**config.mk**
```make
export PLATFORM = asap7
export DESIGN_NAME = if_fetch_ctrl
export DESIGN_NICKNAME = d
export VERILOG_FILES = /design/src/rtl/fetch_pkg.sv /design/src/rtl/next_pc_sel.sv /design/src/rtl/if_fetch_ctrl.sv
export SDC_FILE = /design/constraint.sdc
export NUM_CORES = 1
export LEC_CHECK = 0
export ABC_AREA = 0
export BUFFER_PORTS_ARGS = -buffer_cell BUFx4_ASAP7_75t_R
export CAP_MARGIN = 5
export CORE_MARGIN = 0.75
export CORE_UTILIZATION = 55
export CORNER = TC
export CTS_CLUSTER_SIZE = 25
export DETAILED_ROUTE_END_ITERATION = 7
export PLACE_DENSITY_LB_ADDON = 0.12
export SLEW_MARGIN = 20
export SYNTH_ARGS = -nofsm -noshare
export SYNTH_HDL_FRONTEND = slang
export SYNTH_HIERARCHICAL = 1
export SYNTH_MINIMUM_KEEP_SIZE = 0
export SYNTH_SLANG_ARGS = --single-unit
```
**constraint.sdc**
```tcl
# times in ps, capacitances in fF
create_clock -name clk -period 490 [get_ports clk]
set_input_delay 49 -clock clk [delete_from_list [all_inputs] [get_ports clk]]
set_output_delay 49 -clock clk [all_outputs]
set_load 3 [all_outputs]
```
**src/rtl/fetch_pkg.sv**
```systemverilog
// fetch_pkg: shared constants for the instruction-fetch controller.
//   RESET_PC / INT_VEC / EXC_VEC : fixed entry addresses (kseg, bit 31 set)
//   ROM_WORDS                    : implemented instruction ROM depth in words
//   BOOT / RUN / TRAP            : fetch FSM state encodings
//   pc_plus4()                   : sequential PC step, wraps inside the PC[31] segment
package fetch_pkg;

   localparam logic [31:0] RESET_PC  = 32'h8000_0000;
   localparam logic [31:0] INT_VEC   = 32'h8000_0004;
   localparam logic [31:0] EXC_VEC   = 32'h8000_0008;
   localparam int unsigned ROM_WORDS = 128;

   typedef logic [1:0] fetch_state_t;

   localparam fetch_state_t BOOT = 2'd0;
   localparam fetch_state_t RUN  = 2'd1;
   localparam fetch_state_t TRAP = 2'd2;

   // Bit 31 (kernel segment) never carries out of the low 31 bits.
   function automatic logic [31:0] pc_plus4(input logic [31:0] pc);
      logic [30:0] low;
      low = pc[30:0] + 31'd4;
      return {pc[31], low};
   endfunction

endpackage

```
**src/rtl/next_pc_sel.sv**
```systemverilog
// next_pc_sel: combinational next-PC priority mux for if_fetch_ctrl.
//   in : state, pc, epc, stall, redirect_valid, redirect_pc, irq, exc, exc_pc
//   out: pc_next, epc_next, capture (load ROM word into IF/ID),
//        bubble (load empty slot into IF/ID), trap (enter TRAP state)
// Neither capture nor bubble means IF/ID holds (stall, BOOT).
// Optional macro FETCH_BOUND_CHECK_EN: a sequential fetch beyond the ROM
// raises an internal exception instead of fetching zeros.
import fetch_pkg::*;

module next_pc_sel (
   input  logic [1:0]  state,
   input  logic [31:0] pc,
   input  logic [31:0] epc,
   input  logic        stall,
   input  logic        redirect_valid,
   input  logic [31:0] redirect_pc,
   input  logic        irq,
   input  logic        exc,
   input  logic [31:0] exc_pc,
   output logic [31:0] pc_next,
   output logic [31:0] epc_next,
   output logic        capture,
   output logic        bubble,
   output logic        trap
);

   logic fetch_oob;

`ifdef FETCH_BOUND_CHECK_EN
   assign fetch_oob = ({3'b000, pc[30:2]} >= ROM_WORDS);
`else
   assign fetch_oob = 1'b0;
`endif

   always_comb begin
      pc_next  = pc;
      epc_next = epc;
      capture  = 1'b0;
      bubble   = 1'b0;
      trap     = 1'b0;
      case (state)
         BOOT: begin
            pc_next = RESET_PC;
         end
         TRAP: begin
            // The vector word presented now is discarded; PC holds so it is
            // fetched again once back in RUN. Interrupts are not sampled here.
            bubble = 1'b1;
            if (exc) begin
               pc_next  = EXC_VEC;
               epc_next = exc_pc;
               trap     = 1'b1;
            end
         end
         default: begin
            if (exc) begin
               pc_next  = EXC_VEC;
               epc_next = exc_pc;
               bubble   = 1'b1;
               trap     = 1'b1;
            end else if (irq && !pc[31]) begin
               pc_next  = INT_VEC;
               // A pending redirect means the current PC is already dead.
               epc_next = redirect_valid ? redirect_pc : pc;
               bubble   = 1'b1;
               trap     = 1'b1;
            end else if (redirect_valid) begin
               pc_next = redirect_pc;
               bubble  = 1'b1;
            end else if (stall) begin
               pc_next = pc;
            end else if (fetch_oob) begin
               pc_next  = EXC_VEC;
               epc_next = pc;
               bubble   = 1'b1;
               trap     = 1'b1;
            end else begin
               pc_next = pc_plus4(pc);
               capture = 1'b1;
            end
         end
      endcase
   end

endmodule

```
**src/rtl/if_fetch_ctrl.sv**
```systemverilog
// if_fetch_ctrl: instruction-fetch controller for the pipelined MIPS core.
// Owns the PC, addresses the instruction ROM, fills the IF/ID register and
// records EPC on traps.
//   clk, reset (sync, active-high)
//   stall, redirect_valid/redirect_pc, irq, exc/exc_pc : next-PC requests
//   rom_addr (= PC, combinational), rom_data           : ROM port
//   if_instr, if_pc4, if_valid                          : IF/ID register
//   epc, kernel (= PC[31])                              : trap state
// Optional macro FETCH_BOUND_CHECK_EN: trap on sequential fetch past ROM_WORDS.
import fetch_pkg::*;

module if_fetch_ctrl (
   input  logic        clk,
   input  logic        reset,
   input  logic        stall,
   input  logic        redirect_valid,
   input  logic [31:0] redirect_pc,
   input  logic        irq,
   input  logic        exc,
   input  logic [31:0] exc_pc,
   output logic [31:0] rom_addr,
   input  logic [31:0] rom_data,
   output logic [31:0] if_instr,
   output logic [31:0] if_pc4,
   output logic        if_valid,
   output logic [31:0] epc,
   output logic        kernel
);

   fetch_state_t state_q, state_d;
   logic [31:0]  pc_q;
   logic [31:0]  pc_next, epc_next;
   logic         capture, bubble, trap;

   next_pc_sel u_next_pc_sel (
      .state          (state_q),
      .pc             (pc_q),
      .epc            (epc),
      .stall          (stall),
      .redirect_valid (redirect_valid),
      .redirect_pc    (redirect_pc),
      .irq            (irq),
      .exc            (exc),
      .exc_pc         (exc_pc),
      .pc_next        (pc_next),
      .epc_next       (epc_next),
      .capture        (capture),
      .bubble         (bubble),
      .trap           (trap)
   );

   always_comb begin
      state_d = RUN;
      if (state_q != BOOT && trap) begin
         state_d = TRAP;
      end
   end

   always_ff @(posedge clk) begin
      if (reset) begin
         state_q  <= BOOT;
         pc_q     <= RESET_PC;
         epc      <= 32'h0;
         if_instr <= 32'h0;
         if_pc4   <= 32'h0;
         if_valid <= 1'b0;
      end else begin
         state_q <= state_d;
         pc_q    <= pc_next;
         epc     <= epc_next;
         if (capture) begin
            if_instr <= rom_data;
            if_pc4   <= pc_plus4(pc_q);
            if_valid <= 1'b1;
         end else if (bubble) begin
            // if_pc4 is meaningless without if_valid and is left as is.
            if_instr <= 32'h0;
            if_valid <= 1'b0;
         end
      end
   end

   assign rom_addr = pc_q;
   assign kernel   = pc_q[31];

endmodule

```
==> results.cfg, run 1 <==
[synthesis]
postSynthCellCount = 964
synthDistinctLibCells = 37
synth_nets = 1066
ys_seq_area_share_pct = 33.7
netlist_area_sq_um = 113
async_reset_ff_share_pct = 0
syn_avg_cell_area_sq_um = 0.118
ys.warnings.count = 33
synth_ff_type = DFFHQNx1
ys_ff_latch = 131

[global_routing]
overflow = 0
grt_pass1_wl_um = 4250
grtUsagem4_pct = 5.74
top_usage_layer = M2
grt_max_degree = 109
grt_usage_pct = 13.2
use_m2_pct = 32.7
use_m3_pct = 22.9
grt_pass1_vias = 8663

[placement]
place_inst = 1235
port_buffers = 231
hpwl_um = 1950
gp_congestion = 0.630

[critical_path]
critical_path.endpoint_type = register
ff2ff_path_depth = 6
critPathMaxFanout = 108
critPathSlowestCell = OA211x2
crit_cells = 6
startpoint = state_q[0]
critPathBufInv = 2
timing.rr.start = state_q[0]
cp_cell_sequence = INVx1 > OA211x2 > AND3x1 > BUFx10 > OR3x1 > AOI21x1
crit_arrival_ps = 468
criticalPathCategory = reg -> reg
start_kind = register
worstPathRequired_ps = 553
critical-path-top-delay-family = simple AND/OR/NAND/NOR gates
slowest_delay_ps = 70

[clocking]
cts.path.max_buffers = 2
cts_tree = built
hold_buffers = 32
cts_sinks = 131
clockRootBuffer = BUFx4
clk_pin_slew_ps = 17
postCtsSetupBuffers = 0
cts_buffers = 17
insertion_delay_ps = 84
cts.repair.resized = 0
h-tree-depth = 4

[sta]
holdWs_ps = 9.57
fmax_mhz = 2470
hold_violations = 0
worstMarginPinSlew_ps = 254
setup_violations = 0
period_needed_ps = 405
rsz0062_at_grt = no
fin_skew_ps = 5.49
drv_slew = 0
relSlewSlack_pct = 20.5
tns_ps = 0
post-route-period-util_pct = 82.7

[min_path]
min_path_type = in -> reg
hp-start = rom_data[7]
worstHoldPathCells = 4

[layout]
drive_gt1_share_pct = 42.3
final_nets = 1284
area_growth_pct = 27.5
antenna_cells = 0
final_cells = 1299

[floorplan]
die_w_um = 15.9
initial_core_util_pct = 56.5
rows = 52
fp.dieArea_sq_um = 252
core-area_sq_um = 201
pin_count = 232
die_h_um = 15.9

[route]
drc = 0
wirelength_um = 2740
drtIter0Drc = 280
wl_per_cell_um = 2.11
drtPass1Iterations = 4
ant_nets = 0
vias = 9639
vias_per_cell = 7.42

[power_and_ir_drop]
leakagePower_uw = 0.151
irDropWorstVdd_v = 0.00233
power_density_nw_per_um2 = 6050

[outcome]
status = complete, no violations

[job]
cap_violations = 0
per-stage QoR:
step | cell area, sq um | power, uW | util [%] | setup WS, ps
finish | 145 | 875 | 72.0 | 84.8
global route | 145 | 892 | 72.0 | 99.0
CTS | 145 | 877 | 72.0 | 111
detailed placement | 135 | 471 | 67.3 | 116
global placement | 135 | 471 | 67.3 | 121
floorplan | 113 | 430 | - | 133
flip-flops by register name (all words and copies together), names as in the netlist:
name	flops
epc	32
if_instr	32
if_pc4	32
rom_addr	32
state_q	2
if_valid	1
worst register-to-register path: stages (launching register included):
cell and delay (ps):
DFFHQNx1 57, INVx1 30, OA211x2 70, AND3x1 38, BUFx10 36, OR3x1 140, AOI21x1 14
cell families after synthesis:
kind of cell | after synthesis | share of synthesized area (%)
AO/OA/AOI/OAI | 233 | 23.6
XOR/XNOR | 10 | 1.43
buffers and inverters | 222 | 10.8
AND/OR/NAND/NOR | 368 | 30.5
flip-flops | 131 | 33.7
cell usage in the layout, fill, tap and decap left out, types with 5 or more instances in the layout:
cell type,count
BUFx4,232
INVx1,151
DFFHQNx1,131
AND2x2,116
AO21x1,73
OR3x1,67
NAND2x1,60
NOR2x1,38
AOI21x1,36
AO32x1,34
BUFx2,32
AO222x2,29
OAI21x1,24
AND4x1,23
AND3x1,20
BUFx10,20
OA211x2,14
OR4x1,12
OA21x2,12
AND5x1,8
OR2x2,7
XNOR2x2,7
AND5x2,6
OR5x1,5
worst paths after layout:
check,to,slack [ps]
worst min-delay path,if_instr[7],10
worst min register to register,if_instr[24],65
worst max-delay path,if_instr[30],85
worst max register to register,if_instr[30],85
cell type report:
type | count | area [sq um]
tap | 104 | 3.03
multi-input combinational | 611 | 63.0
timing repair buffer | 268 | 26.5
inverter | 153 | 6.72
clock inverter | 7 | 1.37
sequential | 131 | 38.2
fill | 1090 | 56.2
clock buffer | 25 | 5.85
layer usage:
layer  part of all wire [%]  wire length (um)  vias to the layer above
M1                        -                 -                     3756
M2                       38              1040                     4945
M3                       43              1170                      791
M4                       15               424                      147
M5                      3.9               107                        0
M6                        0                 0                        0
M7                        0                 0                        -
power by group:
part / leakage (uW) / switching [uW] / total, uW / internal (uW)
logic: 0.112 / 62.5 / 132 / 69.7
registers: 0.0289 / 4.76 / 334 / 330
clock network: 0.00986 / 146 / 408 / 262
cell usage after synthesis, drive strengths merged (2+ instances only):
library cell | number | area (sq um)
OA22 | 4 | 0.583
AND5 | 14 | 2.68
OR2 | 7 | 0.612
OR5 | 5 | 0.583
OA21 | 12 | 1.22
NAND3 | 2 | 0.321
AND3 | 20 | 1.75
AO221 | 2 | 0.292
OAI21 | 24 | 2.80
INV | 153 | 6.71
NOR2 | 38 | 3.32
BUF | 69 | 5.54
AO32 | 37 | 4.36
AOI21 | 36 | 4.20
XOR2 | 2 | 0.321
AO21 | 73 | 6.39
AND2 | 116 | 10.1
XNOR2 | 8 | 1.30
NAND2 | 61 | 5.39
OR3 | 67 | 5.86
OA211 | 14 | 1.63
AND4 | 25 | 2.58
AO222 | 29 | 5.07
DFFHQN | 131 | 38.2
OR4 | 13 | 1.34
(Power assumes the default switching activity.)
==> inputs of run 2 (changes only) <==
CORE_UTILIZATION = 49   (was 55)
clock period = 370 ps   (was 490 ps; I/O delays follow)
==> results.cfg, run 2 (synthesis results as in run 1) <==
[sta]
holdWs_ps = 4.00
period_needed_ps = 430
fin_ws_ps = -60.1
relSlewSlack_pct = 17.9
fin_skew_ps = 5.94
fmax_mhz = 2330
drv_slew = 0
hold_violations = 0
post-route-period-util_pct = 116
rsz0062_at_grt = no
worstMarginPinSlew_ps = 263
tns_ps = -527
setup_violations = 22

[critical_path]
cp_cell_sequence = INVx1 > OA211x2 > AND3x1 > BUFx24 > AND2x2 > OA211x2 > AO21x1
critPathMaxFanout = 108
critical-path-top-delay-family = compound AO/OA/AOI/OAI gates
critPathSlowestCell = AND2x2
critPathBufInv = 2
slowest_delay_ps = 78
rrSetupSlack_ps = -60
timing.rr.start = state_q[0]
path_common_cell = OA211x2
worstPathRequired_ps = 447
r2r-end = if_pc4[17]
crit_cells = 7
critical_path.endpoint_type = register
criticalPathCategory = reg -> reg
crit_end = if_pc4[17]
start_kind = register
ff2ff_path_depth = 7
startpoint = state_q[0]
crit_arrival_ps = 507

[power_and_ir_drop]
irDropWorstVdd_v = 0.00310
power_density_nw_per_um2 = 7190
leakagePower_uw = 0.158

[global_routing]
grt_pass1_vias = 9030
grt_usage_pct = 12.1
grt_max_degree = 109
overflow = 0
grt_pass1_wl_um = 4460

[outcome]
status = complete, but fails checks
violations = negative setup slack

[clocking]
h-tree-depth = 4
clockRootBuffer = BUFx4
cts.repair.resized = 0
cts_tree = built
clk_pin_slew_ps = 17
insertion_delay_ps = 85
cts_sinks = 131
cts_buffers = 17
cts.path.max_buffers = 2

[floorplan]
die_w_um = 16.7
pin_count = 232
fp.dieArea_sq_um = 279
initial_core_util_pct = 49.5
die_h_um = 16.7
rows = 56
core-area_sq_um = 229

[route]
wl_m2_um = 1170
drtIter0Drc = 193
wirelength_um = 2850
wl_per_cell_um = 2.07
vias_per_cell = 7.29
drtPass1Iterations = 4
drc = 0
vias = 10100
wl_m3_um = 1250
top_layer_used = M5
dr_wl_m4_um = 347
ant_nets = 0

[min_path]
min_path_type = in -> reg
worstHoldPathCells = 3

[placement]
gp_congestion = 0.623
place_inst = 1273
port_buffers = 231
post_dp_cell_area_sq_um = 138
hpwl_um = 2060
place_ws_ps = 32.5

[layout]
ff_latch_area_sq_um = 38.2
drive_gt1_share_pct = 45.6
final_cells = 1379
layout_commonest_cell = BUFx4
mostFrequentLayoutCells = BUFx4 (232), INVx1 (151), DFFHQNx1 (131), AND2x2 (116), BUFx2 (74)
fillers = 1227
antenna_cells = 0
area_growth_pct = 32.1
final_area_sq_um = 150
final_nets = 1356
multi_input_area_sq_um = 63.0

[job]
cap_violations = 0
==> run 2: cell count changes in the layout (fill, tap and decap cells not counted), moves of 2 or more <==
cell / before / now
BUFx3: 4 / 32
BUFx10: 20 / 17
INVx6: 0 / 3
BUFx2: 32 / 74
INVx5: 2 / 4
BUFx6f: 0 / 2
CKINVDCx5p33: 1 / 4
CKINVDCx6p67: 2 / 0
BUFx24: 4 / 2
==> run 2: tightest hold or removal path: stages <==
cell	delay (ps)
BUFx4	33
AOI21x1	12
BUFx2	18
==> run 2: area by class of cell <==
class | count | share of cell area [%]
inverter | 153 | 4.48
timing repair buffer | 340 | 21.7
sequential | 131 | 25.5
multi-input combinational | 611 | 42.1
tap | 112 | 2.18
clock buffer | 19 | 2.67
clock inverter | 13 | 1.46
==> run 2: worst min path at each step <==
stage / start / endpoint / slack, ps
2_1_floorplan: rom_data[19] / if_instr[19] / 44
3_3_place_gp: state_q[0] / state_q[0] / 65
6_report: reset / if_instr[18] / 4
5_1_grt: reset / if_instr[15] / 0.2
4_1_cts: reset / if_instr[15] / 1
3_5_place_dp: if_instr[19] / if_instr[19] / 65
==> run 2: per-stage QoR <==
stage,total power (uW),util (%)
final,1080,65.3
after floorplan,569,-
after detailed placement,629,60.3
after global routing,1100,65.3
after CTS,1080,65.2
after global placement,629,60.3
==> run 2: report_power, final <==
part	leakage (uW)	internal (uW)	total, uW	switching, uW
logic	0.122	100	186	85.9
registers	0.0289	436	442	6.07
clock network	0.00775	249	450	201
total	0.158	785	1080	293
==> run 2: what timing repair did <==
action	CTS	global route
setup endpoints to repair	0	0
setup buffers	0	0
endpoints found under the hold margin	32	4
hold buffers	70	4
==> run 2: metal layers <==
| layer | vias up | GRT usage [%] |
|---|---|---|
| M1 | 3900 | - |
| M2 | 5254 | 30.4 |
| M3 | 770 | 22.0 |
| M4 | 133 | 4.41 |
| M5 | 0 | 2.85 |
| M6 | 0 | 0 |
| M7 | - | 0 |
==> inputs of run 3 (changes only) <==
RECOVER_POWER = 25   (was not set)
clock period = 360 ps   (was 370 ps; I/O delays follow)
==> results.cfg, run 3 (synthesis results as in run 1) <==
[power_and_ir_drop]
clkPwrFrac_pct = 41.7
power_switching_uw = 295
seqPwrFrac_pct = 41.0
combinationalPowerShare_pct = 17.3
swShare_pct = 26.6
power_density_nw_per_um2 = 7400
p_int_uw = 815
leakagePower_uw = 0.160
irDropWorstVdd_v = 0.00295

[layout]
drive_gt1_share_pct = 46.0
utilization_pct = 65.4
area_growth_pct = 32.2
final_nets = 1364
layout_commonest_cell = BUFx4
mostFrequentLayoutCells = BUFx4 (232), INVx1 (150), DFFHQNx1 (131), AND2x2 (115), BUFx2 (77)
antenna_cells = 0

[sta]
setup_violations = 0
drv_slew = 0
hold_violations = 0
period_needed_ps = 359
post-route-period-util_pct = 99.8
tns_ps = 0
fin_skew_ps = 6.17
relSlewSlack_pct = 45.9
rsz0062_at_grt = no
worstMarginPinSlew_ps = 173
fmax_mhz = 2780

[clocking]
cts_buffers = 17
cts.path.max_buffers = 2
insertion_delay_ps = 85
cts_tree = built
h-tree-depth = 4
clockRootBuffer = BUFx4
cts_sinks = 131
clk_pin_slew_ps = 16

[route]
drc = 0
wl_per_cell_um = 2.11
drtIter0Drc = 228
wirelength_um = 2930
ant_nets = 0
vias_per_cell = 7.18
vias = 9955
drtPass1Iterations = 4

[critical_path]
critPathBufInv = 2
path_common_cell = OA211x2
critical-path-top-delay-family = compound AO/OA/AOI/OAI gates
critPathMaxFanout = 108
critPathSlowestCell = DFFHQNx1
criticalPathCategory = reg -> reg
worstPathRequired_ps = 437
cp_cell_sequence = INVx2 > OA211x2 > AND3x1 > BUFx24 > AND2x4 > OA211x2 > AO21x1
start_kind = register
slowest_delay_ps = 60
critical_path.endpoint_type = register
crit_arrival_ps = 436

[placement]
gp_congestion = 0.603
port_buffers = 231
hpwl_um = 2070

[floorplan]
die_h_um = 16.7
fp.dieArea_sq_um = 279
die_w_um = 16.7
core-area_sq_um = 229
rows = 56
initial_core_util_pct = 49.5
pin_count = 232

[global_routing]
grt_usage_pct = 12.6
grt_pass1_vias = 9308
grt_pass1_wl_um = 4600
grt_max_degree = 109
overflow = 0

[outcome]
status = complete, no violations

[job]
cap_violations = 0

[min_path]
min_path_type = in -> reg
run 3: cell types whose count changed in the layout (fill, tap and decap cells not counted), sizes merged:
cell,change
INV,+2
CKINVDC,-3
BUF,+9
run 3: layout make-up:
cell class / instances / area, sq um
clock buffer: 20 / 4.21
clock inverter: 12 / 1.33
fill: 1253 / 79.4
inverter: 153 / 6.74
multi-input combinational: 611 / 63.1
sequential: 131 / 38.2
tap: 112 / 3.27
timing repair buffer: 348 / 33.2
run 3: through the flow:
stage          instance area, sq um  hold slack [ps]  total power (uW)  worst slack (ps)  cells
6_report                        150             5.04              1110             0.676   1387
3_5_place_dp                    139             65.3               647              27.7   1276
2_1_floorplan                   113             43.3               585              2.94    964
3_3_place_gp                    139             65.0               647              30.9   1276
5_1_grt                         150            0.412              1130              2.28   1387
4_1_cts                         150             2.67              1110              24.8   1382
run 3: power by group through the flow:
stage | logic [uW] | clock network (uW) | registers (uW)
after floorplan | 117 | 0 | 468
final | 192 | 463 | 455
after CTS | 191 | 464 | 455
after global routing | 200 | 479 | 455
after global placement | 178 | 0 | 469
after detailed placement | 178 | 0 | 469
run 3: tightest hold or removal path, stage by stage:
cell,delay [ps]
BUFx4,22
AO222x2,28
AND2x2,18
run 3: path summary, 6_finish.rpt:
path,depth (start not counted),startpoint,slack [ps],endpoint
worst max-delay path,7,state_q[0],0.7,if_pc4[17]
worst min-delay path,3,exc_pc[13],5,epc[13]
worst max register to register,7,state_q[0],0.7,if_pc4[17]
worst min register to register,2,if_instr[19],66,if_instr[19]
run 3: metal layers:
layer  up-vias  GRT usage [%]  wire length, um
M6           0              0                0
M4         125           4.47              361
M5           0           3.35               89
M7           -              0                0
M1        3915              -                -
M2        5155           30.7             1170
M3         760           23.3             1310
run 3: repair_timing:
item                                    4_1_cts  5_1_grt
setup buffers                                 0        2
gates resized for setup                       0        2
hold endpoints to repair                     32        3
endpoints found under the setup margin        0        2
hold buffers                                 74        3
